==> src/rtl/glitch_mon_pkg.sv <==
// Shared types and default parameters for the glitch monitor.
// The optional min/max width tracking is controlled by GLITCH_MON_MINMAX_EN in glitch_monitor.
package glitch_mon_pkg;

    localparam int unsigned CNT_W_DEFAULT   = 32;
    localparam int unsigned TIMEOUT_DEFAULT = 12_000_000;

    typedef enum logic [2:0] {
        IDLE,
        ARMED,
        DELAY,
        WIDTH,
        REPORT
    } state_e;

endpackage

==> src/rtl/glitch_monitor_sync_edge.sv <==
// 2-FF synchronizer followed by one edge-detect register.
// Produces single-cycle rise/fall pulses.
module sync_edge (
    input  logic clk,
    input  logic rst,
    input  logic din,
    output logic rise,
    output logic fall
);

    logic [2:0] sh_q;
    logic [2:0] sh_d;

    always_comb begin
        sh_d = {sh_q[1:0], din};
    end

    always_ff @(posedge clk) begin
        if (rst) begin
            sh_q <= '0;
        end else begin
            sh_q <= sh_d;
        end
    end

    assign rise = sh_q[1] & ~sh_q[2];
    assign fall = ~sh_q[1] & sh_q[2];

endmodule

==> src/rtl/glitch_monitor.sv <==
// Measures trigger-to-glitch delay and glitch width in clk cycles.
// Define GLITCH_MON_MINMAX_EN to add running min/max width statistics.
//
// state  | meaning
// IDLE   | waiting for arm
// ARMED  | waiting for trigger rise (armed_indicator high)
// DELAY  | counting trigger rise -> glitch rise
// WIDTH  | counting glitch rise -> glitch fall
// REPORT | result_valid high until accepted
module glitch_monitor
    import glitch_mon_pkg::*;
#(
    parameter int unsigned CNT_W   = CNT_W_DEFAULT,
    parameter int unsigned TIMEOUT = TIMEOUT_DEFAULT
) (
    input  logic             clk,
    input  logic             rst,
    input  logic             arm,
    input  logic             trigger,
    input  logic             glitch_in,
    output logic             result_valid,
    input  logic             result_ready,
    output logic [CNT_W-1:0] delay_cycles,
    output logic [CNT_W-1:0] width_cycles,
    output logic             timeout,
    output logic             armed_indicator
`ifdef GLITCH_MON_MINMAX_EN
    ,
    input  logic             clr_stats,
    output logic [CNT_W-1:0] width_min,
    output logic [CNT_W-1:0] width_max
`endif
);

    localparam logic [CNT_W-1:0] TMO = CNT_W'(TIMEOUT);

    logic trig_rise;
    logic trig_fall;
    logic glitch_rise;
    logic glitch_fall;

    sync_edge u_sync_trig (
        .clk  (clk),
        .rst  (rst),
        .din  (trigger),
        .rise (trig_rise),
        .fall (trig_fall)
    );

    sync_edge u_sync_glitch (
        .clk  (clk),
        .rst  (rst),
        .din  (glitch_in),
        .rise (glitch_rise),
        .fall (glitch_fall)
    );

    state_e           state_q, state_d;
    logic [CNT_W-1:0] cnt_q, cnt_d;
    logic [CNT_W-1:0] meas_delay_q, meas_delay_d;
    logic [CNT_W-1:0] delay_q, delay_d;
    logic [CNT_W-1:0] width_q, width_d;
    logic             timeout_q, timeout_d;
    logic             valid_q, valid_d;
    logic             armed_q, armed_d;
    logic [CNT_W-1:0] cnt_inc;
    logic             width_update;

    // The counter holds cycles elapsed minus one, so the captured value is cnt_inc.
    always_comb begin
        cnt_inc      = (cnt_q == '1) ? cnt_q : cnt_q + 1'b1;
        state_d      = state_q;
        cnt_d        = cnt_q;
        meas_delay_d = meas_delay_q;
        delay_d      = delay_q;
        width_d      = width_q;
        timeout_d    = timeout_q;
        width_update = 1'b0;

        case (state_q)
            IDLE: begin
                if (arm) begin
                    state_d = ARMED;
                end
            end
            ARMED: begin
                if (trig_rise) begin
                    cnt_d = '0;
                    if (glitch_rise) begin
                        meas_delay_d = '0;
                        state_d      = WIDTH;
                    end else begin
                        state_d = DELAY;
                    end
                end
            end
            DELAY: begin
                cnt_d = cnt_inc;
                if (glitch_rise) begin
                    meas_delay_d = cnt_inc;
                    cnt_d        = '0;
                    state_d      = WIDTH;
                end else if (cnt_inc == TMO) begin
                    delay_d   = TMO;
                    width_d   = '0;
                    timeout_d = 1'b1;
                    state_d   = REPORT;
                end
            end
            WIDTH: begin
                cnt_d = cnt_inc;
                if (glitch_fall) begin
                    delay_d      = meas_delay_q;
                    width_d      = cnt_inc;
                    timeout_d    = 1'b0;
                    width_update = 1'b1;
                    state_d      = REPORT;
                end else if (cnt_inc == TMO) begin
                    delay_d   = meas_delay_q;
                    width_d   = TMO;
                    timeout_d = 1'b1;
                    state_d   = REPORT;
                end
            end
            REPORT: begin
                if (result_ready) begin
                    state_d = IDLE;
                end
            end
            default: begin
                state_d = IDLE;
            end
        endcase

        valid_d = (state_d == REPORT);
        armed_d = (state_d == ARMED);
    end

    always_ff @(posedge clk) begin
        if (rst) begin
            state_q      <= IDLE;
            cnt_q        <= '0;
            meas_delay_q <= '0;
            delay_q      <= '0;
            width_q      <= '0;
            timeout_q    <= 1'b0;
            valid_q      <= 1'b0;
            armed_q      <= 1'b0;
        end else begin
            state_q      <= state_d;
            cnt_q        <= cnt_d;
            meas_delay_q <= meas_delay_d;
            delay_q      <= delay_d;
            width_q      <= width_d;
            timeout_q    <= timeout_d;
            valid_q      <= valid_d;
            armed_q      <= armed_d;
        end
    end

    assign result_valid    = valid_q;
    assign delay_cycles    = delay_q;
    assign width_cycles    = width_q;
    assign timeout         = timeout_q;
    assign armed_indicator = armed_q;

`ifdef GLITCH_MON_MINMAX_EN
    logic [CNT_W-1:0] width_min_q, width_min_d;
    logic [CNT_W-1:0] width_max_q, width_max_d;

    always_comb begin
        width_min_d = width_min_q;
        width_max_d = width_max_q;
        if (clr_stats) begin
            width_min_d = '1;
            width_max_d = '0;
        end else if (width_update) begin
            if (width_d < width_min_q) width_min_d = width_d;
            if (width_d > width_max_q) width_max_d = width_d;
        end
    end

    always_ff @(posedge clk) begin
        if (rst) begin
            width_min_q <= '1;
            width_max_q <= '0;
        end else begin
            width_min_q <= width_min_d;
            width_max_q <= width_max_d;
        end
    end

    assign width_min = width_min_q;
    assign width_max = width_max_q;
`endif

endmodule
==> config.mk <==
export PLATFORM = ihp-sg13g2
export DESIGN_NAME = glitch_monitor
export DESIGN_NICKNAME = d
export VERILOG_FILES = /design/src/rtl/glitch_mon_pkg.sv /design/src/rtl/glitch_monitor_sync_edge.sv /design/src/rtl/glitch_monitor.sv
export SDC_FILE = /design/constraint.sdc
export NUM_CORES = 1
export LEC_CHECK = 0
export BUFFER_PORTS_ARGS = -buffer_cell sg13g2_buf_2
export CAP_MARGIN = 0
export CORE_MARGIN = 25
export CORE_UTILIZATION = 30
export DETAILED_ROUTE_END_ITERATION = 7
export PLACE_DENSITY_LB_ADDON = 0.15
export SYNTH_ARGS = -nofsm -noshare
export SYNTH_HDL_FRONTEND = slang
export SYNTH_SLANG_ARGS = --single-unit
==> constraint.sdc <==
create_clock -name clk -period 1.64 [get_ports clk]
set_clock_uncertainty 0.15 [all_clocks]
set_input_delay 0.164 -clock clk [delete_from_list [all_inputs] [get_ports clk]]
set_output_delay 0.164 -clock clk [all_outputs]
set_load 0.02 [all_outputs]
==> ihp-sg13g2_excerpts/config.mk <==
# Some lines of ihp-sg13g2/config.mk
# A value set with ?= is a default, which the design's own settings replace.
export DONT_USE_CELLS += \
sg13g2_lgcp_1 \
sg13g2_sighold \
sg13g2_slgcp_1 \
sg13g2_dfrbp_2
export CORE_MARGIN ?= 17.5
export PLACE_DENSITY ?= 0.65
export MIN_ROUTING_LAYER    ?= Metal2
export MAX_ROUTING_LAYER    ?= Metal5
==> ihp-sg13g2_excerpts/tech.lef <==
# Some lines of ihp-sg13g2/lef/sg13g2_tech.lef
LAYER Metal1
  TYPE ROUTING ;
  DIRECTION HORIZONTAL ;
  PITCH 0.42 ;
  WIDTH 0.16 ;
END Metal1
LAYER Metal2
  TYPE ROUTING ;
  DIRECTION VERTICAL ;
  PITCH 0.48 ;
  WIDTH 0.20 ;
END Metal2
LAYER Metal3
  TYPE ROUTING ;
  DIRECTION HORIZONTAL ;
  PITCH 0.42 ;
  WIDTH 0.20 ;
END Metal3
LAYER Metal4
  TYPE ROUTING ;
  DIRECTION VERTICAL ;
  PITCH 0.48 ;
  WIDTH 0.20 ;
END Metal4
LAYER Metal5
  TYPE ROUTING ;
  DIRECTION HORIZONTAL ;
  PITCH 0.42 ;
  WIDTH 0.20 ;
END Metal5
# Some lines of ihp-sg13g2/lef/sg13g2_stdcell.lef
SITE CoreSite
  CLASS CORE ;
  SIZE 0.48 BY 3.78 ;
END CoreSite
==> ihp-sg13g2_excerpts/setRC.tcl <==
# Some lines of ihp-sg13g2/setRC.tcl
# Resistance in kohm and capacitance in pF, per um of wire. Final timing uses extracted values instead.
set_layer_rc -layer Metal2 -resistance 2.53519E-03 -capacitance 1.69121E-04
set_layer_rc -layer Metal3 -resistance 1.54329E-03 -capacitance 1.82832E-04
set_layer_rc -layer Metal4 -resistance 6.31424E-04 -capacitance 1.66454E-04
set_layer_rc -layer Metal5 -resistance 6.84051E-04 -capacitance 8.57431E-05
set_wire_rc -signal -resistance 2.07259E-03 -capacitance 1.73072E-04
set_wire_rc -clock -resistance 2.48603E-03 -capacitance 1.44812E-04
==> ihp-sg13g2_excerpts/cells.lib <==
/* An excerpt, not the whole library; the values are those that the flow read. It holds, for a
   selection of cell families, the type with the most total area after synthesis of run 1. Some
   cells of the worst setup path after synthesis of run 1 are included. Delay tables are given for
   some arcs of that path, cut to the rows and columns near its slews and loads. Where several
   tables fit an arc's edges, the slowest sets its delay; tables that set no delay on this path are
   left out. Further tables are examples, with their first few index points only. Everything else is
   left out. */
/* ihp-sg13g2/lib/sg13g2_stdcell_typ_1p20V_25C.lib */
library (sg13g2_stdcell_typ_1p20V_25C) {
  delay_model : table_lookup;
  capacitive_load_unit (1,pf);
  leakage_power_unit : "1pW";
  time_unit : "1ns";
  voltage_unit : "1V";
  input_threshold_pct_fall : 50;
  input_threshold_pct_rise : 50;
  nom_temperature : 25;
  nom_voltage : 1.2;
  output_threshold_pct_fall : 50;
  output_threshold_pct_rise : 50;
  slew_lower_threshold_pct_fall : 20;
  slew_lower_threshold_pct_rise : 20;
  slew_upper_threshold_pct_fall : 80;
  slew_upper_threshold_pct_rise : 80;
  operating_conditions (sg13g2_stdcell_typ_1p20V_25C) {
    process : 1;
    temperature : 25;
    voltage : 1.2;
  }
  power_lut_template (POWER_7x7ds1) {
    variable_1 : input_transition_time;
    variable_2 : total_output_net_capacitance;
  }
  lu_table_template (TIMING_DELAY_7x7ds1) {
    variable_1 : input_net_transition;
    variable_2 : total_output_net_capacitance;
  }
  power_lut_template (passive_POWER_7x1ds1) {
    variable_1 : input_transition_time;
  }
  cell (sg13g2_a21o_1) {
    area : 12.7008;
    cell_leakage_power : 158.296;
    pin (X) {
      direction : "output";
      function : "((A1*A2)+B1)";
      timing () {
        related_pin : "A1";
        timing_sense : positive_unate;
        timing_type : combinational;
        when : "!B1";
        cell_rise (TIMING_DELAY_7x7ds1) {
          index_1 ("0.0186, 0.0966, 0.174");
          index_2 ("0.001, 0.0234, 0.039");
          values ( \
            "0.0807687, 0.15146, 0.195473", \
            "0.116643, 0.187459, 0.231451", \
            "0.142067, 0.214006, 0.258032" \
          );
        }
      }
      internal_power () {
        related_pin : "B1";
        rise_power (POWER_7x7ds1) {
          index_1 ("0.0186, 0.0966, 0.174");
          index_2 ("0.001, 0.0234");
          values ( \
            "0.0061412, 0.0065501", \
            "0.00579136, 0.00613839", \
            "0.00579832, 0.00602943" \
          );
        }
      }
    }
    pin (A1) {
      direction : "input";
      capacitance : 0.00271758;
    }
    pin (A2) {
      direction : "input";
      capacitance : 0.00280734;
    }
    pin (B1) {
      direction : "input";
      capacitance : 0.00263163;
    }
  }
  cell (sg13g2_buf_8) {
    area : 23.5872;
    cell_leakage_power : 692.69;
    pin (X) {
      direction : "output";
      function : "A";
      timing () {
        related_pin : "A";
        timing_sense : positive_unate;
        timing_type : combinational;
        cell_rise (TIMING_DELAY_7x7ds1) {
          index_1 ("0.0186, 0.0966");
          index_2 ("0.001, 0.1872");
          values ( \
            "0.0558704, 0.128711", \
            "0.0936785, 0.167695" \
          );
        }
      }
    }
    pin (A) {
      direction : "input";
      capacitance : 0.00856578;
    }
  }
  cell (sg13g2_dfrbpq_1) {
    area : 48.9888;
    cell_leakage_power : 510.516;
    pin (Q) {
      direction : "output";
      function : "IQ";
      timing () {
        related_pin : "CLK";
        timing_sense : non_unate;
        timing_type : rising_edge;
        cell_rise (TIMING_DELAY_7x7ds1) {
          index_1 ("0.0186, 0.0966, 0.174");
          index_2 ("0.001, 0.0234");
          values ( \
            "0.156312, 0.221556", \
            "0.193883, 0.259702", \
            "0.219552, 0.28525" \
          );
        }
      }
    }
    pin (CLK) {
      direction : "input";
      capacitance : 0.00276968;
      internal_power () {
        rise_power (passive_POWER_7x1ds1) {
          index_1 ("0.0186, 0.0966, 0.174");
          values ( \
            "0.0110468, 0.0106605, 0.0106869" \
          );
        }
      }
    }
    pin (D) {
      direction : "input";
      capacitance : 0.00141962;
    }
    pin (RESET_B) {
      direction : "input";
      capacitance : 0.00508666;
    }
    ff (IQ,IQN) {
      clear : "RESET_B'";
      clocked_on : "CLK";
      next_state : "D";
    }
  }
  cell (sg13g2_nand2_1) {
    area : 7.2576;
    cell_leakage_power : 81.2456;
    pin (Y) {
      direction : "output";
      function : "!(A*B)";
    }
    pin (A) {
      direction : "input";
      capacitance : 0.00288593;
    }
    pin (B) {
      direction : "input";
      capacitance : 0.00297812;
    }
  }
  cell (sg13g2_nand3_1) {
    area : 9.072;
    pin (Y) {
      direction : "output";
      function : "!(A*B*C)";
      timing () {
        related_pin : "A";
        timing_sense : negative_unate;
        timing_type : combinational;
        cell_fall (TIMING_DELAY_7x7ds1) {
          index_1 ("0.0186, 0.0966");
          index_2 ("0.001, 0.0234");
          values ( \
            "0.0439296, 0.180243", \
            "0.0694206, 0.217081" \
          );
        }
      }
    }
    pin (A) {
      direction : "input";
      capacitance : 0.00287977;
    }
    pin (B) {
      direction : "input";
      capacitance : 0.00300949;
    }
    pin (C) {
      direction : "input";
      capacitance : 0.00297917;
    }
  }
  cell (sg13g2_nor3_2) {
    area : 16.3296;
    pin (Y) {
      direction : "output";
      function : "!(A+B+C)";
      timing () {
        related_pin : "B";
        timing_sense : negative_unate;
        timing_type : combinational;
        cell_rise (TIMING_DELAY_7x7ds1) {
          index_1 ("0.0186, 0.0966, 0.174");
          index_2 ("0.001, 0.0468");
          values ( \
            "0.0646975, 0.269395", \
            "0.0892436, 0.298488", \
            "0.103805, 0.324675" \
          );
        }
      }
    }
    pin (A) {
      direction : "input";
      capacitance : 0.00575969;
    }
    pin (B) {
      direction : "input";
      capacitance : 0.0057518;
    }
    pin (C) {
      direction : "input";
      capacitance : 0.00557185;
    }
  }
  cell (sg13g2_o21ai_1) {
    area : 9.072;
    cell_leakage_power : 126.64;
    pin (Y) {
      direction : "output";
      function : "!((A1+A2)*B1)";
    }
    pin (A1) {
      direction : "input";
      capacitance : 0.00337155;
    }
    pin (A2) {
      direction : "input";
      capacitance : 0.0033406;
    }
    pin (B1) {
      direction : "input";
      capacitance : 0.00320963;
    }
  }
}
# [Yosys cells after proc, flatten, opt, wreduce, memory -nomap -nowiden]
# Cells that the tools add are included.
[op_classes] n_addsub=1 reduce_logical=8 n_eq_ne=14 bitwise=6 n_mux=29
[ops] op="$mux W32" n=13
[ops] op="$pmux W32 S2" n=3
[ops] op="$pmux W32 S3" n=1
[ops] op="$add A32 B1 Y32 const B" n=1
[ops] op="$eq A32 B24 Y1 const B" n=1
[ops] op="$eq A32 B32 Y1 const B" n=1
[ops] op="$mux W3" n=6
[ops] op="$pmux W3 S5" n=1
[ops] op="$ne A2 B2 Y1 const B" n=5
[ops] op="$reduce_and A4 Y1" n=2
[ops] op="$eq A3 B1 Y1 const B" n=2
[ops] op="$eq A3 B2 Y1 const B" n=2
[ops] op="$eq A3 B3 Y1 const B" n=2
[ops] op="$mux W1" n=4
[ops] op="$reduce_and A2 Y1" n=2
[ops] op="$reduce_bool A2 Y1" n=2
[ops] op="$and A1 B1 Y1" n=3
[ops] op="$logic_not A3 Y1" n=1
[ops] op="$ne A3 B3 Y1 const B" n=1
[ops] op="$not A1 Y1" n=3
[ops] op="$reduce_bool A3 Y1" n=1
[ops] op="$pmux W1 S2" n=1
[word_totals] in_bits=6 word_cells=68 reg_bits=140

# [Longest topological paths before layout]
# Gate-level depths: netlist of run 1.
[logic_depth] depth_word=7 ltp_mapped=12 mapped_depth_nobuf=6

# [Hierarchy]
# Synthesis of run 1 repeated with hierarchy kept, for this count alone.
[hier_totals] cells_unflattened=776 area_unflattened_um2=12793.3
[by_module_without_submodules] mod="glitch_monitor" n_inst=1 area_each_um2=12372.3 cells_per_inst=758
[by_module_without_submodules] mod="sync_edge" n_inst=2 area_each_um2=210.5 cells_per_inst=9

# [Worst setup path before layout of run 1]
# No wires, ideal clock.
[synth_path] kind="register to register" startpoint="register cnt_q[5]" endpoint="register delay_q[31] (netlist: delay_cycles[31])" arrival_time_ps=1511 stages_incl_launch_ff=11 synth_period_minus_slack_ps=1777 t_required_ps=1373 path_buffers=4 setup_time_ps=117 slack_ps=-137 cell_sequence="dfrbpq_1 > buf_8 > nand3_1 > buf_8 > nor4_2 > mux2_2 > nor3_2 > a21o_2 > buf_8 > buf_16 > a21o_1"
[synth_via] elab_chain_cells=5 word_cells_on_any_way=7 cone_classes="add/sub (1); eq/ne (4); mux (1); reduce/logical (1)"
[synth_rtl] item="from (decl)" line_no="glitch_monitor.sv:59" text="logic [CNT_W-1:0] cnt_q, cnt_d;"
[synth_rtl] item="from (signal assigned)" line_no="glitch_monitor.sv:151" text="cnt_q <= cnt_d;"
[synth_rtl] item="$add A32 B1 Y32 / $eq A32 B32 Y1 (equally long branches)" line_no="glitch_monitor.sv:71" text="cnt_inc = (cnt_q == '1) ? cnt_q : cnt_q + 1'b1;"
[synth_rtl] item="$mux W32 (*)" line_no="glitch_monitor.sv:71"
[synth_rtl] item="$eq A32 B24 Y1 (*)" line_no="glitch_monitor.sv:103, glitch_monitor.sv:118"
[synth_rtl] item="$ne A3 B3 Y1 (no source line) / $ne A2 B2 Y1 (equally long branches)"
[synth_rtl] item="$reduce_and A4 Y1 (no source line) (*)"
[synth_rtl] item="to (signal assigned)" line_no="glitch_monitor.sv:153" text="delay_q <= delay_d;"
[synth_rtl] item="to (decl)" line_no="glitch_monitor.sv:61" text="logic [CNT_W-1:0] delay_q, delay_d;"
# Every way passes the cells marked *; elsewhere a longest branch is shown, timed or not.
# A chain may end at the register's enable or synchronous reset.

# [Worst setup path in the final report of run 1]
[layout_path] startpoint="register cnt_q[5]" endpoint="register width_q[17] (netlist: width_cycles[17])"
[layout_via] elab_chain_cells=5 word_cells_on_any_way=9 cone_classes="add/sub (1); eq/ne (4); mux (3); reduce/logical (1)"
[layout_rtl] item="$add A32 B1 Y32 / $eq A32 B32 Y1 (equally long branches)" line_no="glitch_monitor.sv:71"
[layout_rtl] item="$mux W32 (*)" line_no="glitch_monitor.sv:71"
[layout_rtl] item="$eq A32 B24 Y1" line_no="glitch_monitor.sv:103, glitch_monitor.sv:118"
[layout_rtl] item="$ne A3 B3 Y1 (no source line) / $ne A2 B2 Y1 (equally long branches)"
[layout_rtl] item="$reduce_and A4 Y1 (no source line)"
[layout_rtl] item="to (signal assigned)" line_no="glitch_monitor.sv:154" text="width_q <= width_d;"
[layout_rtl] item="to (decl)" line_no="glitch_monitor.sv:62" text="logic [CNT_W-1:0] width_q, width_d;"
# Marks and branches as above.

# [The excerpt's cells in the synthesized netlist of run 1]
[synth_cells_by_type] lib_cell="dfrbpq_1" n=139 total_area_um2=6809.4
[synth_cells_by_type] lib_cell="a21o_1" n=64 total_area_um2=812.9
[synth_cells_by_type] lib_cell="nand2_1" n=97 total_area_um2=704.0
[synth_cells_by_type] lib_cell="o21ai_1" n=50 total_area_um2=453.6
[synth_cells_by_type] lib_cell="buf_8" n=19 total_area_um2=448.2
[synth_cells_by_type] lib_cell="nand3_1" n=24 total_area_um2=217.7
[synth_cells_by_type] lib_cell="nor3_2" n=2 total_area_um2=32.7
[synth_cells_by_type] lib_cell="types not in the excerpt (31)" n=464 total_area_um2=4635.8
[synth_cells_by_type] lib_cell="total" n=859 total_area_um2=14114.3

# [Worst setup path after synthesis of run 1, arc by arc]
# No wires, ideal clock.
[synth_path_start] kind="register to register" launch_clock_arrival_ns=0.0000
[synth_arcs] lib_cell="dfrbpq_1" pins="CLK->Q" edge_in_out="rise->rise" input_transition_ns=0.0000 fanout=1 load_pF=0.0087 cell_delay_ns=0.1698 out_arrival_ns=0.1698
[synth_arcs] lib_cell="buf_8" pins="A->X" edge_in_out="rise->rise" input_transition_ns=0.0467 fanout=6 load_pF=0.0215 cell_delay_ns=0.0776 out_arrival_ns=0.2473
[synth_arcs] lib_cell="nand3_1" pins="A->Y" edge_in_out="rise->fall" input_transition_ns=0.0255 fanout=1 load_pF=0.0084 cell_delay_ns=0.0917 out_arrival_ns=0.3390
[synth_arcs] lib_cell="buf_8" pins="A->X" edge_in_out="fall->fall" input_transition_ns=0.0970 fanout=10 load_pF=0.0407 cell_delay_ns=0.1146 out_arrival_ns=0.4536
[synth_arcs] lib_cell="nor4_2" pins="A->Y" edge_in_out="fall->rise" input_transition_ns=0.0331 fanout=8 load_pF=0.0246 cell_delay_ns=0.2576 out_arrival_ns=0.7112
[synth_arcs] lib_cell="mux2_2" pins="S->X" edge_in_out="rise->fall" input_transition_ns=0.2723 fanout=3 load_pF=0.0146 cell_delay_ns=0.2573 out_arrival_ns=0.9685
[synth_arcs] lib_cell="nor3_2" pins="B->Y" edge_in_out="fall->rise" input_transition_ns=0.0540 fanout=5 load_pF=0.0153 cell_delay_ns=0.1403 out_arrival_ns=1.1087
[synth_arcs] lib_cell="a21o_2" pins="A2->X" edge_in_out="rise->rise" input_transition_ns=0.1517 fanout=1 load_pF=0.0087 cell_delay_ns=0.1556 out_arrival_ns=1.2644
[synth_arcs] lib_cell="buf_8" pins="A->X" edge_in_out="rise->rise" input_transition_ns=0.0385 fanout=6 load_pF=0.0608 cell_delay_ns=0.0890 out_arrival_ns=1.3534
[synth_arcs] lib_cell="buf_16" pins="A->X" edge_in_out="rise->rise" input_transition_ns=0.0440 fanout=10 load_pF=0.0285 cell_delay_ns=0.0737 out_arrival_ns=1.4271
[synth_arcs] lib_cell="a21o_1" pins="A1->X" edge_in_out="rise->rise" input_transition_ns=0.0223 fanout=1 load_pF=0.0014 cell_delay_ns=0.0838 out_arrival_ns=1.5108
[synth_path_end] arrival_time_ns=1.5108 t_required_ns=1.3734 slack_ns=-0.1374

==> flow_summary.yaml, run 1 <==
clock_network:
  htree_num_levels: 5
  cts_sinks: 139
  root_buffer_cell: "sg13g2_buf_8"
  clkTransAtPathRegs_ps: 20
  clk_path_buf_depth: 3
  insertion_delay_ps: 370
  cts_buffers: 49
  cts_tree: "built"
floorplanning:
  pin_count: 73
  fp.dieArea_sq_um: 71200
  well_tap_count: 0
  std_cell_rows: 57
  die_w_microns: 267
  initial_core_util: 0.303
  chip_height_microns: 267
  placeableCoreArea_sq_um: 46600
worst_setup_path:
  worst-setup-path-type: "flop to flop"
  worstSetupStartpointType: "flop"
  critPathRequiredTime_ps: 1740
  cp_max_fo: 5
  critical_path_arrival_ps: 1880
  timing.critical_path.cells: "nand3_1 > buf_4 > buf_1 > nor4_2 > nand4_1 > buf_4 > nor3_2 > buf_2 > buf_8 > buf_1 > a221oi_1 > a21o_1"
  cpMaxStageDelayCell: "sg13g2_dfrbpq_1"
  critical_path_buf_inv_count: 6
  max_stage_delay_ps: 180
  cpLargestDelayFamily: "buffers and inverters"
  setup.worst_path.end_class: "flop"
route:
  post_drt_wl_per_cell_microns: 26.8
  routed_via_density: 5.69
  dr.pass1.iters: 4
  vias: 7498
  route.detailed.drc: 0
  drt-initial-drc-count: 367
  drtAntennaViolNets: 0
  finalWirelength_microns: 35300
logic_synthesis:
  postSynthCellCount: 859
  ys_seq_elements: 139
  mappedNetlistArea_sq_um: 14100
  synth_warnings: 1
  synth-main-ff-cell: "sg13g2_dfrbpq_1"
  synth_cell_type_count: 38
  ys_seq_area_frac: 0.482
  syn_avg_cell_area_sq_um: 16.4
power_and_ir_drop:
  ir_worst_vdd_uv: 6580
  cellLeakagePower_nw: 1810
  power.density_cell_area_nw_per_um2: 459
timing:
  max-slew-margin-rel: 0.865
  final_period_minus_worst_setup_slack_ps: 1780
  setup_violation_total_in_the_final_timing_report: 108
  max_slew.worst_pin.slew_ps: 338
  setup_slack_ps: -136
  hold_viol: 0
  min_period_over_period: 1.08
  rsz0062_at_grt: "yes"
  drv_slew: 0
  setup-tns-final_ps: -8030
  fanout_violations: 1
  achievable-frequency_ghz: 0.563
layout:
  layout-drive-gt1-share: 0.223
  synth_to_final_area_change_pct: 38.8
  finish.net_count: 1315
  num_antenna_cells: 0
grt:
  grt_overflow_total: 0
  first_global_vias: 7828
  grt_start_max_net_pins: 17
  grt_use_total: 0.0645
  antenna_violations_before_repair: 0
  grt_first_pass_wirelength_microns: 53400
placed_design:
  gpl.final_weighted_congestion: 0.481
  place_hpwl_microns: 27100
  port_buffers: 72
  preCtsSetupSlack_ps: -190
status:
  violations: "max-fanout violations, negative setup slack"
  status: "finished, violations left"
job:
  drv_cap: 0
min_path:
  hp-class: "flop to flop"
-- registers in the layout, summed over array words and instances, names as in the netlist --
name	flops
armed_indicator	1
result_valid	1
u_sync_trig.sh_q	3
meas_delay_q	32
state_q	2
timeout	1
delay_cycles	32
width_cycles	32
u_sync_glitch.sh_q	3
cnt_q	32
-- cell usage after synthesis, types with 5 or more instances --
cell type        number  area share
sg13g2_buf_2         21       0.013
sg13g2_a21oi_1       50       0.032
sg13g2_nor2b_1       37       0.024
sg13g2_dfrbpq_1     139        0.48
sg13g2_inv_1         36       0.014
sg13g2_nor3_1        16       0.010
sg13g2_buf_1         50       0.026
sg13g2_nor2_1        59       0.030
sg13g2_buf_8         19       0.032
sg13g2_nor4_2         5      0.0077
sg13g2_a22oi_1       47       0.036
sg13g2_nor4_1        16       0.012
sg13g2_nand3_1       24       0.015
sg13g2_xnor2_1        6      0.0062
sg13g2_o21ai_1       50       0.032
sg13g2_a221oi_1      42       0.043
sg13g2_and2_1         9      0.0058
sg13g2_and3_1         9      0.0081
sg13g2_nand2b_1      13      0.0084
sg13g2_mux2_1         5      0.0064
sg13g2_nand3b_1       7      0.0063
sg13g2_nand4_1        9      0.0069
sg13g2_nand2_1       97       0.050
sg13g2_a21o_1        64       0.058
-- stage by stage --
step | utilization | total power (W) | hold slack [ps] | area, sq um | instances
4_1_cts | 0.408 | 0.00903 | 105 | 19100 | 1299
3_3_place_gp | 0.360 | 0.00481 | 97.4 | 16800 | 1209
5_1_grt | 0.420 | 0.00924 | 108 | 19600 | 1318
6_report | 0.420 | 0.00898 | 105 | 19600 | 1318
2_1_floorplan | - | 0.00476 | 96.4 | 15200 | 997
3_5_place_dp | 0.360 | 0.00481 | 98.3 | 16800 | 1209
-- repair_timing --
action / CTS / global route
setup buffers: 29 / 23
hold buffers: 5 / 0
pin swaps: 62 / 49
hold endpoints to repair: 12 / 0
setup endpoints to repair: 97 / 129
gates resized for setup: 64 / 61
-- final timing paths --
path	startpoint	end	slack, ps	depth (start not counted)
worst max register to register	cnt_q[5]$_SDFFE_PP0P_	width_cycles[17]$_SDFFE_PP0P_	-140	12
worst min-delay path	u_sync_trig.sh_q[0]$_SDFF_PP0_	u_sync_trig.sh_q[1]$_SDFF_PP0_	110	1
worst min register to register	u_sync_trig.sh_q[0]$_SDFF_PP0_	u_sync_trig.sh_q[1]$_SDFF_PP0_	110	1
worst max-delay path	cnt_q[5]$_SDFFE_PP0P_	width_cycles[17]$_SDFFE_PP0P_	-140	12
-- area by class of cell --
cell class | instances | area (sq um)
fillers | 2943 | 27100
flip-flops and latches | 139 | 6820
multi-input cells | 587 | 6170
repair buffers | 357 | 3830
clock buffers | 49 | 1500
tie cells | 139 | 1010
inverters | 36 | 196
clock inverters | 11 | 59.9
-- logic make-up after synthesis --
| family | synth area share |
|---|---|
| xor+xnor | 0.00823 |
| other cells | 0.000514 |
| mux | 0.00784 |
| buf+inv | 0.0976 |
| compound gates | 0.203 |
| flops | 0.482 |
| simple gates | 0.200 |
-- power breakdown --
group	switching [W]	internal, W	total, W
Sequential	0.00000308	0.00461	0.00461
Combinational	0.000128	0.0000500	0.000179
Clock	0.00128	0.00291	0.00420
-- layout by cell type (no fill, tap or decap), types with 16 or more instances in the layout --
| cell | Yosys | layout |
|---|---|---|
| sg13g2_a21o_1 | 64 | 63 |
| sg13g2_buf_16 | 3 | 22 |
| sg13g2_buf_8 | 19 | 71 |
| sg13g2_o21ai_1 | 50 | 50 |
| sg13g2_a221oi_1 | 42 | 42 |
| sg13g2_buf_4 | 3 | 18 |
| sg13g2_tiehi | 1 | 139 |
| sg13g2_nor2b_1 | 37 | 37 |
| sg13g2_buf_1 | 50 | 170 |
| sg13g2_inv_1 | 36 | 47 |
| sg13g2_nand2_1 | 97 | 88 |
| sg13g2_a21oi_2 | 1 | 16 |
| sg13g2_dfrbpq_1 | 139 | 135 |
| sg13g2_a22oi_1 | 47 | 47 |
| sg13g2_a21oi_1 | 50 | 35 |
| sg13g2_buf_2 | 21 | 120 |
| sg13g2_nand3_1 | 24 | 24 |
| sg13g2_nor2_1 | 59 | 59 |
-- metal layers --
layer   global-route usage  wire (microns)
Metal2               0.151           17800
Metal3               0.110           16600
Metal4                   0             903
Metal5                   0               0
(Power assumes the default switching activity.)
==> inputs of run 2 (changes only) <==
--- a/config.mk
+++ b/config.mk
@@ -5,6 +5,7 @@
 export SDC_FILE = /design/constraint.sdc
 export NUM_CORES = 1
 export LEC_CHECK = 0
+export ABC_AREA = 1
 export BUFFER_PORTS_ARGS = -buffer_cell sg13g2_buf_2
 export CAP_MARGIN = 0
 export CORE_MARGIN = 25
==> flow_summary.yaml, run 2 <==
status:
  status: "finished, violations left"
  violations: "max-fanout violations, negative setup slack"
placed_design:
  gpl.final_weighted_congestion: 0.474
  place_hpwl_microns: 22500
  port_buffers: 72
  preCtsSetupSlack_ps: -1220
floorplanning:
  pin_count: 73
  die_w_microns: 259
  initial_core_util: 0.309
  placeableCoreArea_sq_um: 42500
  well_tap_count: 0
  fp.dieArea_sq_um: 67200
  chip_height_microns: 259
  std_cell_rows: 54
clock_network:
  cts_buffers: 49
  clk_path_buf_depth: 3
  root_buffer_cell: "sg13g2_buf_8"
  cts_tree: "built"
  insertion_delay_ps: 370
  clkTransAtPathRegs_ps: 30
  cts_sinks: 139
  htree_num_levels: 5
logic_synthesis:
  synth-main-ff-cell: "sg13g2_dfrbpq_1"
  mappedNetlistArea_sq_um: 13100
  syn_avg_cell_area_sq_um: 15.4
  postSynthCellCount: 853
  combinational_family_with_the_most_area_after_synthesis: "simple AND/OR/NAND/NOR gates"
  compound_gate_fraction_of_synth_area: 0.0889
  netlist_top_cells_count: "sg13g2_nand2_1 (151), sg13g2_dfrbpq_1 (139), sg13g2_nor2_1 (86)"
  ys_seq_elements: 139
  synth.most_common_cell: "sg13g2_nand2_1"
  ys_seq_area_frac: 0.519
  synthTopCellsByArea: "sg13g2_dfrbpq_1 (52%), sg13g2_nand2_1 (8.4%), sg13g2_nand3_1 (5.1%)"
  synth_warnings: 1
  synth-xor-area-share: 0.0133
  synth_cell_type_count: 31
  yosys.area_share.simple: 0.292
  top_area_cell_type_share_of_the_netlist_area: 0.519
  synth_largest_area_cell: "sg13g2_dfrbpq_1"
  post_synth_mux_area_share: 0
worst_setup_path:
  crit_start: "cnt_q[1]$_SDFFE_PP0P_"
  cp.depth: 23
  cpMaxStageDelayCell: "sg13g2_dfrbpq_2"
  critical_path_arrival_ps: 2750
  max_stage_delay_ps: 190
  critical_path_buf_inv_count: 5
  cpLargestDelayFamily: "simple AND/OR/NAND/NOR gates"
  rr_worst_depth: 23
  setup_crit_end: "width_cycles[18]$_SDFFE_PP0P_"
  cp_max_fo: 8
  worstSetupStartpointType: "flop"
  rr_startpoint: "cnt_q[1]$_SDFFE_PP0P_"
  worstReg2RegEnd: "width_cycles[18]$_SDFFE_PP0P_"
  worst-setup-path-type: "flop to flop"
  setup.worst_path.end_class: "flop"
  critPathRequiredTime_ps: 1740
  timing.critical_path.cells: "nand2_2 > nor3_2 > nand4_1 > nor3_2 > nand4_1 > nor3_2 > nand3_1 > nor3_2 > nand3_1 > nor3_2 > buf_2 > nand3_1 > nand2_1 > nand2_2 > nand4_1 > buf_1 > nand2_2 > buf_8 > buf_8 > buf_16 > nand2_2 > nand2_2 > nor2b_1"
  slack_of_the_worst_reg_to_reg_path_ps: -1010
layout:
  layout-drive-gt1-share: 0.258
  finish.net_count: 1292
  layout_commonest_cell: "sg13g2_buf_1"
  synth_to_final_area_change_pct: 43.4
  highest_count_cells_in_the_layout_ignoring_fill_and_taps: "sg13g2_buf_1 (144), sg13g2_tiehi (139), sg13g2_dfrbpq_1 (137), sg13g2_nand2_1 (119), sg13g2_buf_2 (107)"
  num_antenna_cells: 0
route:
  routed_via_density: 5.02
  finalWirelength_microns: 29500
  post_drt_wl_per_cell_microns: 22.8
  drtAntennaViolNets: 0
  route.detailed.drc: 0
  dr.pass1.iters: 4
  vias: 6507
  drt-initial-drc-count: 253
grt:
  first_global_vias: 6738
  grt_use_total: 0.0580
  grt_overflow_total: 0
  antenna_violations_before_repair: 0
  grt_first_pass_wirelength_microns: 44400
  grt_start_max_net_pins: 17
min_path:
  hp-class: "flop to flop"
timing:
  hold_ws_ps: 105
  drv_slew: 0
  final_period_minus_worst_setup_slack_ps: 2650
  setup_slack_ps: -1010
  hold_viol: 0
  rsz0062_at_grt: "yes"
  achievable-frequency_ghz: 0.377
  max_slew.worst_pin.slew_ps: 300
  fanout_violations: 1
  setup_violation_total_in_the_final_timing_report: 132
  max-slew-margin-rel: 0.880
  min_period_over_period: 1.62
  setup-tns-final_ps: -125500
power_and_ir_drop:
  ir_worst_vdd_uv: 6830
  cellLeakagePower_nw: 1600
  power.density_cell_area_nw_per_um2: 476
job:
  drv_cap: 0
run 2: layer usage:
layer / vias up / routed length [microns] / part of all wire / GRT usage
Metal3: 45 / 14000 / 0.48 / 0.102
Metal5: - / 6 / 0.00020 / 0
Metal4: 2 / 253 / 0.0086 / 0
Metal2: 2845 / 15200 / 0.51 / 0.133
Metal1: 3615 / - / - / -
run 2: cell families after synthesis:
group / Yosys count
flip-flops: 139
buffers and inverters: 134
AND/OR/NAND/NOR: 448
other: 1
XOR/XNOR: 12
AO/OA/AOI/OAI: 119
run 2: how the worst min path moves through the flow:
stage,from,endpoint,slack (ps),cells past startpoint
after floorplan,u_sync_glitch.sh_q[0]$_SDFF_PP0_,u_sync_glitch.sh_q[1]$_SDFF_PP0_,100,1
after global placement,u_sync_trig.sh_q[0]$_SDFF_PP0_,u_sync_trig.sh_q[1]$_SDFF_PP0_,100,1
after detailed placement,u_sync_trig.sh_q[0]$_SDFF_PP0_,u_sync_trig.sh_q[1]$_SDFF_PP0_,100,1
after CTS,u_sync_trig.sh_q[0]$_SDFF_PP0_,u_sync_trig.sh_q[1]$_SDFF_PP0_,110,1
after global routing,u_sync_trig.sh_q[0]$_SDFF_PP0_,u_sync_trig.sh_q[1]$_SDFF_PP0_,110,1
final,u_sync_trig.sh_q[0]$_SDFF_PP0_,u_sync_trig.sh_q[1]$_SDFF_PP0_,100,1
run 2: layout make-up:
class	count	area, sq um
clock inverters	11	59.9
inverters	72	397
fillers	2657	23700
multi-input cells	579	5450
flip-flops and latches	139	6810
repair buffers	306	3580
clock buffers	49	1500
tie cells	139	1010
run 2: per-stage QoR:
step | utilization | instances | power [W] | instance area [sq um]
2_1_floorplan | - | 991 | 0.00476 | 14200
3_3_place_gp | 0.373 | 1194 | 0.00482 | 15800
3_5_place_dp | 0.373 | 1195 | 0.00481 | 15900
4_1_cts | 0.430 | 1282 | 0.00902 | 18300
5_1_grt | 0.443 | 1295 | 0.00922 | 18800
6_report | 0.443 | 1295 | 0.00897 | 18800
run 2: worst register-to-register path, delay by kind of cell, from the launching register on:
family	cells	stage delay [ps]
DFF	1	190
and+or+nand+nor	18	1710
buffers and inverters	5	480
run 2: power by group:
| group | switching, W | total, W | internal, W |
|---|---|---|---|
| Sequential | 0.00000439 | 0.00461 | 0.00461 |
| Clock | 0.00126 | 0.00417 | 0.00291 |
| Combinational | 0.000130 | 0.000179 | 0.0000488 |
run 2: what timing repair did:
item                       4_1_cts  5_1_grt
resized for setup               73       81
setup endpoints to repair      132      132
hold endpoints to repair        16        0
hold buffers                     5        0
setup buffers                   22       20
pin swaps                       13       26
==> inputs of run 3 (changes only) <==
--- a/config.mk
+++ b/config.mk
@@ -10,8 +10,10 @@
 export CAP_MARGIN = 0
 export CORE_MARGIN = 25
 export CORE_UTILIZATION = 30
+export CTS_CLUSTER_DIAMETER = 120
 export DETAILED_ROUTE_END_ITERATION = 7
 export PLACE_DENSITY_LB_ADDON = 0.15
 export SYNTH_ARGS = -nofsm -noshare
 export SYNTH_HDL_FRONTEND = slang
+export SYNTH_HIERARCHICAL = 1
 export SYNTH_SLANG_ARGS = --single-unit
==> flow_summary.yaml, run 3 <==
clock_network:
  insertion_delay_ps: 390
  cts_tree: "built"
  htree_num_levels: 5
  root_buffer_cell: "sg13g2_buf_8"
  clkTransAtPathRegs_ps: 30
  cts_sinks: 139
  clk_path_buf_depth: 3
  cts_buffers: 49
timing:
  min_period_over_period: 1.84
  fanout_violations: 1
  achievable-frequency_ghz: 0.331
  setup_slack_ps: -1380
  max_slew.worst_pin.slew_ps: 260
  drv_slew: 0
  hold_viol: 0
  hold_ws_ps: 100
  final_period_minus_worst_setup_slack_ps: 3020
  setup_violation_total_in_the_final_timing_report: 132
  setup-tns-final_ps: -162910
  rsz0062_at_grt: "yes"
  max-slew-margin-rel: 0.896
worst_setup_path:
  critical_path_arrival_ps: 3140
  worstSetupStartpointType: "flop"
  max_stage_delay_ps: 200
  critical_path_buf_inv_count: 8
  cp_max_fo: 8
  worst-setup-path-type: "flop to flop"
  cpMaxStageDelayCell: "sg13g2_nand4_1"
  critPathRequiredTime_ps: 1760
  setup.worst_path.end_class: "flop"
  cpLargestDelayFamily: "simple AND/OR/NAND/NOR gates"
placed_design:
  placedInstanceArea_sq_um: 16200
  place_hpwl_microns: 22100
  gpl.final_weighted_congestion: 0.499
  port_buffers: 72
grt:
  grt_first_pass_wirelength_microns: 45200
  grt_use_total: 0.0569
  grt_overflow_total: 0
  grt_start_max_net_pins: 17
  antenna_violations_before_repair: 0
  first_global_vias: 7217
floorplanning:
  fp.dieArea_sq_um: 68600
  pin_count: 73
  placeableCoreArea_sq_um: 43900
  std_cell_rows: 55
  initial_core_util: 0.307
  die_w_microns: 262
  chip_height_microns: 262
  well_tap_count: 0
route:
  route.detailed.drc: 0
  dr.pass1.iters: 4
  post_drt_wl_per_cell_microns: 21.6
  drt-initial-drc-count: 218
  drtAntennaViolNets: 0
  routed_via_density: 4.98
  finalWirelength_microns: 29300
  vias: 6767
layout:
  synth_to_final_area_change_pct: 43.8
  num_antenna_cells: 0
  multi_input_area_sq_um: 5550
  highest_count_cells_in_the_layout_ignoring_fill_and_taps: "sg13g2_buf_1 (191), sg13g2_tiehi (139), sg13g2_dfrbpq_1 (136), sg13g2_nand2_1 (106)"
  layout_commonest_cell: "sg13g2_buf_1"
  layout-drive-gt1-share: 0.298
  fillCellCount: 2761
  post-route-cell-area_sq_um: 19400
  finish.net_count: 1357
  area.sequential_sq_um: 6810
job:
  drv_cap: 0
logic_synthesis:
  mappedNetlistArea_sq_um: 13500
  postSynthCellCount: 873
  syn_avg_cell_area_sq_um: 15.4
  synth_warnings: 5
status:
  status: "finished, violations left"
  violations: "max-fanout violations, negative setup slack"
power_and_ir_drop:
  power.total_w: 0.00902
  ir_worst_vdd_uv: 9110
  cellLeakagePower_nw: 1650
  power.density_cell_area_nw_per_um2: 466
min_path:
  hp-class: "flop to flop"
==> run 3: tightest hold or removal path, stage by stage, from the launching register on <==
cell and delay [ps]:
sg13g2_dfrbpq_1 170, sg13g2_inv_2 30, sg13g2_nor2_2 20
==> run 3: worst paths after layout <==
path                                  startpoint                        endpoint  slack [ps]  depth (start not counted)
setup / recovery           cnt_q[1]$_SDFFE_PP0P_    width_cycles[6]$_SDFFE_PP0P_       -1380                         25
hold / removal    u_sync_trig/sh_q[0]$_SDFF_PP0_  u_sync_trig/sh_q[1]$_SDFF_PP0_         100                          2
setup reg to reg           cnt_q[1]$_SDFFE_PP0P_    width_cycles[6]$_SDFFE_PP0P_       -1380                         25
hold reg to reg   u_sync_trig/sh_q[0]$_SDFF_PP0_  u_sync_trig/sh_q[1]$_SDFF_PP0_         100                          2
==> run 3: routing by layer <==
layer	track usage	vias to the layer above	routed length (microns)
Metal1	-	3720	-
Metal2	0.127	2976	14500
Metal3	0.102	71	14400
Metal4	0.000502	0	391
Metal5	0	-	0
==> run 3: what timing repair did <==
item | 4_1_cts | 5_1_grt
gates resized for setup | 54 | 77
pin swaps | 14 | 28
endpoints found under the hold margin | 7 | 1
setup buffers | 60 | 34
setup endpoints to repair | 132 | 132
cloned | 0 | 0
hold buffers | 5 | 1
==> run 3: power by group <==
part / internal (W) / total, W / switching, W
registers: 0.00461 / 0.00461 / 0.00000494
clock network: 0.00291 / 0.00419 / 0.00128
logic: 0.0000690 / 0.000217 / 0.000148
total: 0.00759 / 0.00902 / 0.00143
==> run 3: layout make-up <==
cell class	instances	share of cell area
clock inverters	11	0.00309
tie cells	139	0.0521
repair buffers	343	0.196
inverters	107	0.0323
multi-input cells	572	0.286
clock buffers	49	0.0777
flip-flops and latches	139	0.352
==> run 3: stage by stage <==
stage          setup WS, ps  std cells  utilization
6_report              -1380       1360        0.441
4_1_cts               -1140       1344        0.425
3_5_place_dp          -1210       1227        0.368
3_3_place_gp          -1180       1227        0.368
2_1_floorplan         -1140       1009            -
5_1_grt               -1690       1360        0.441
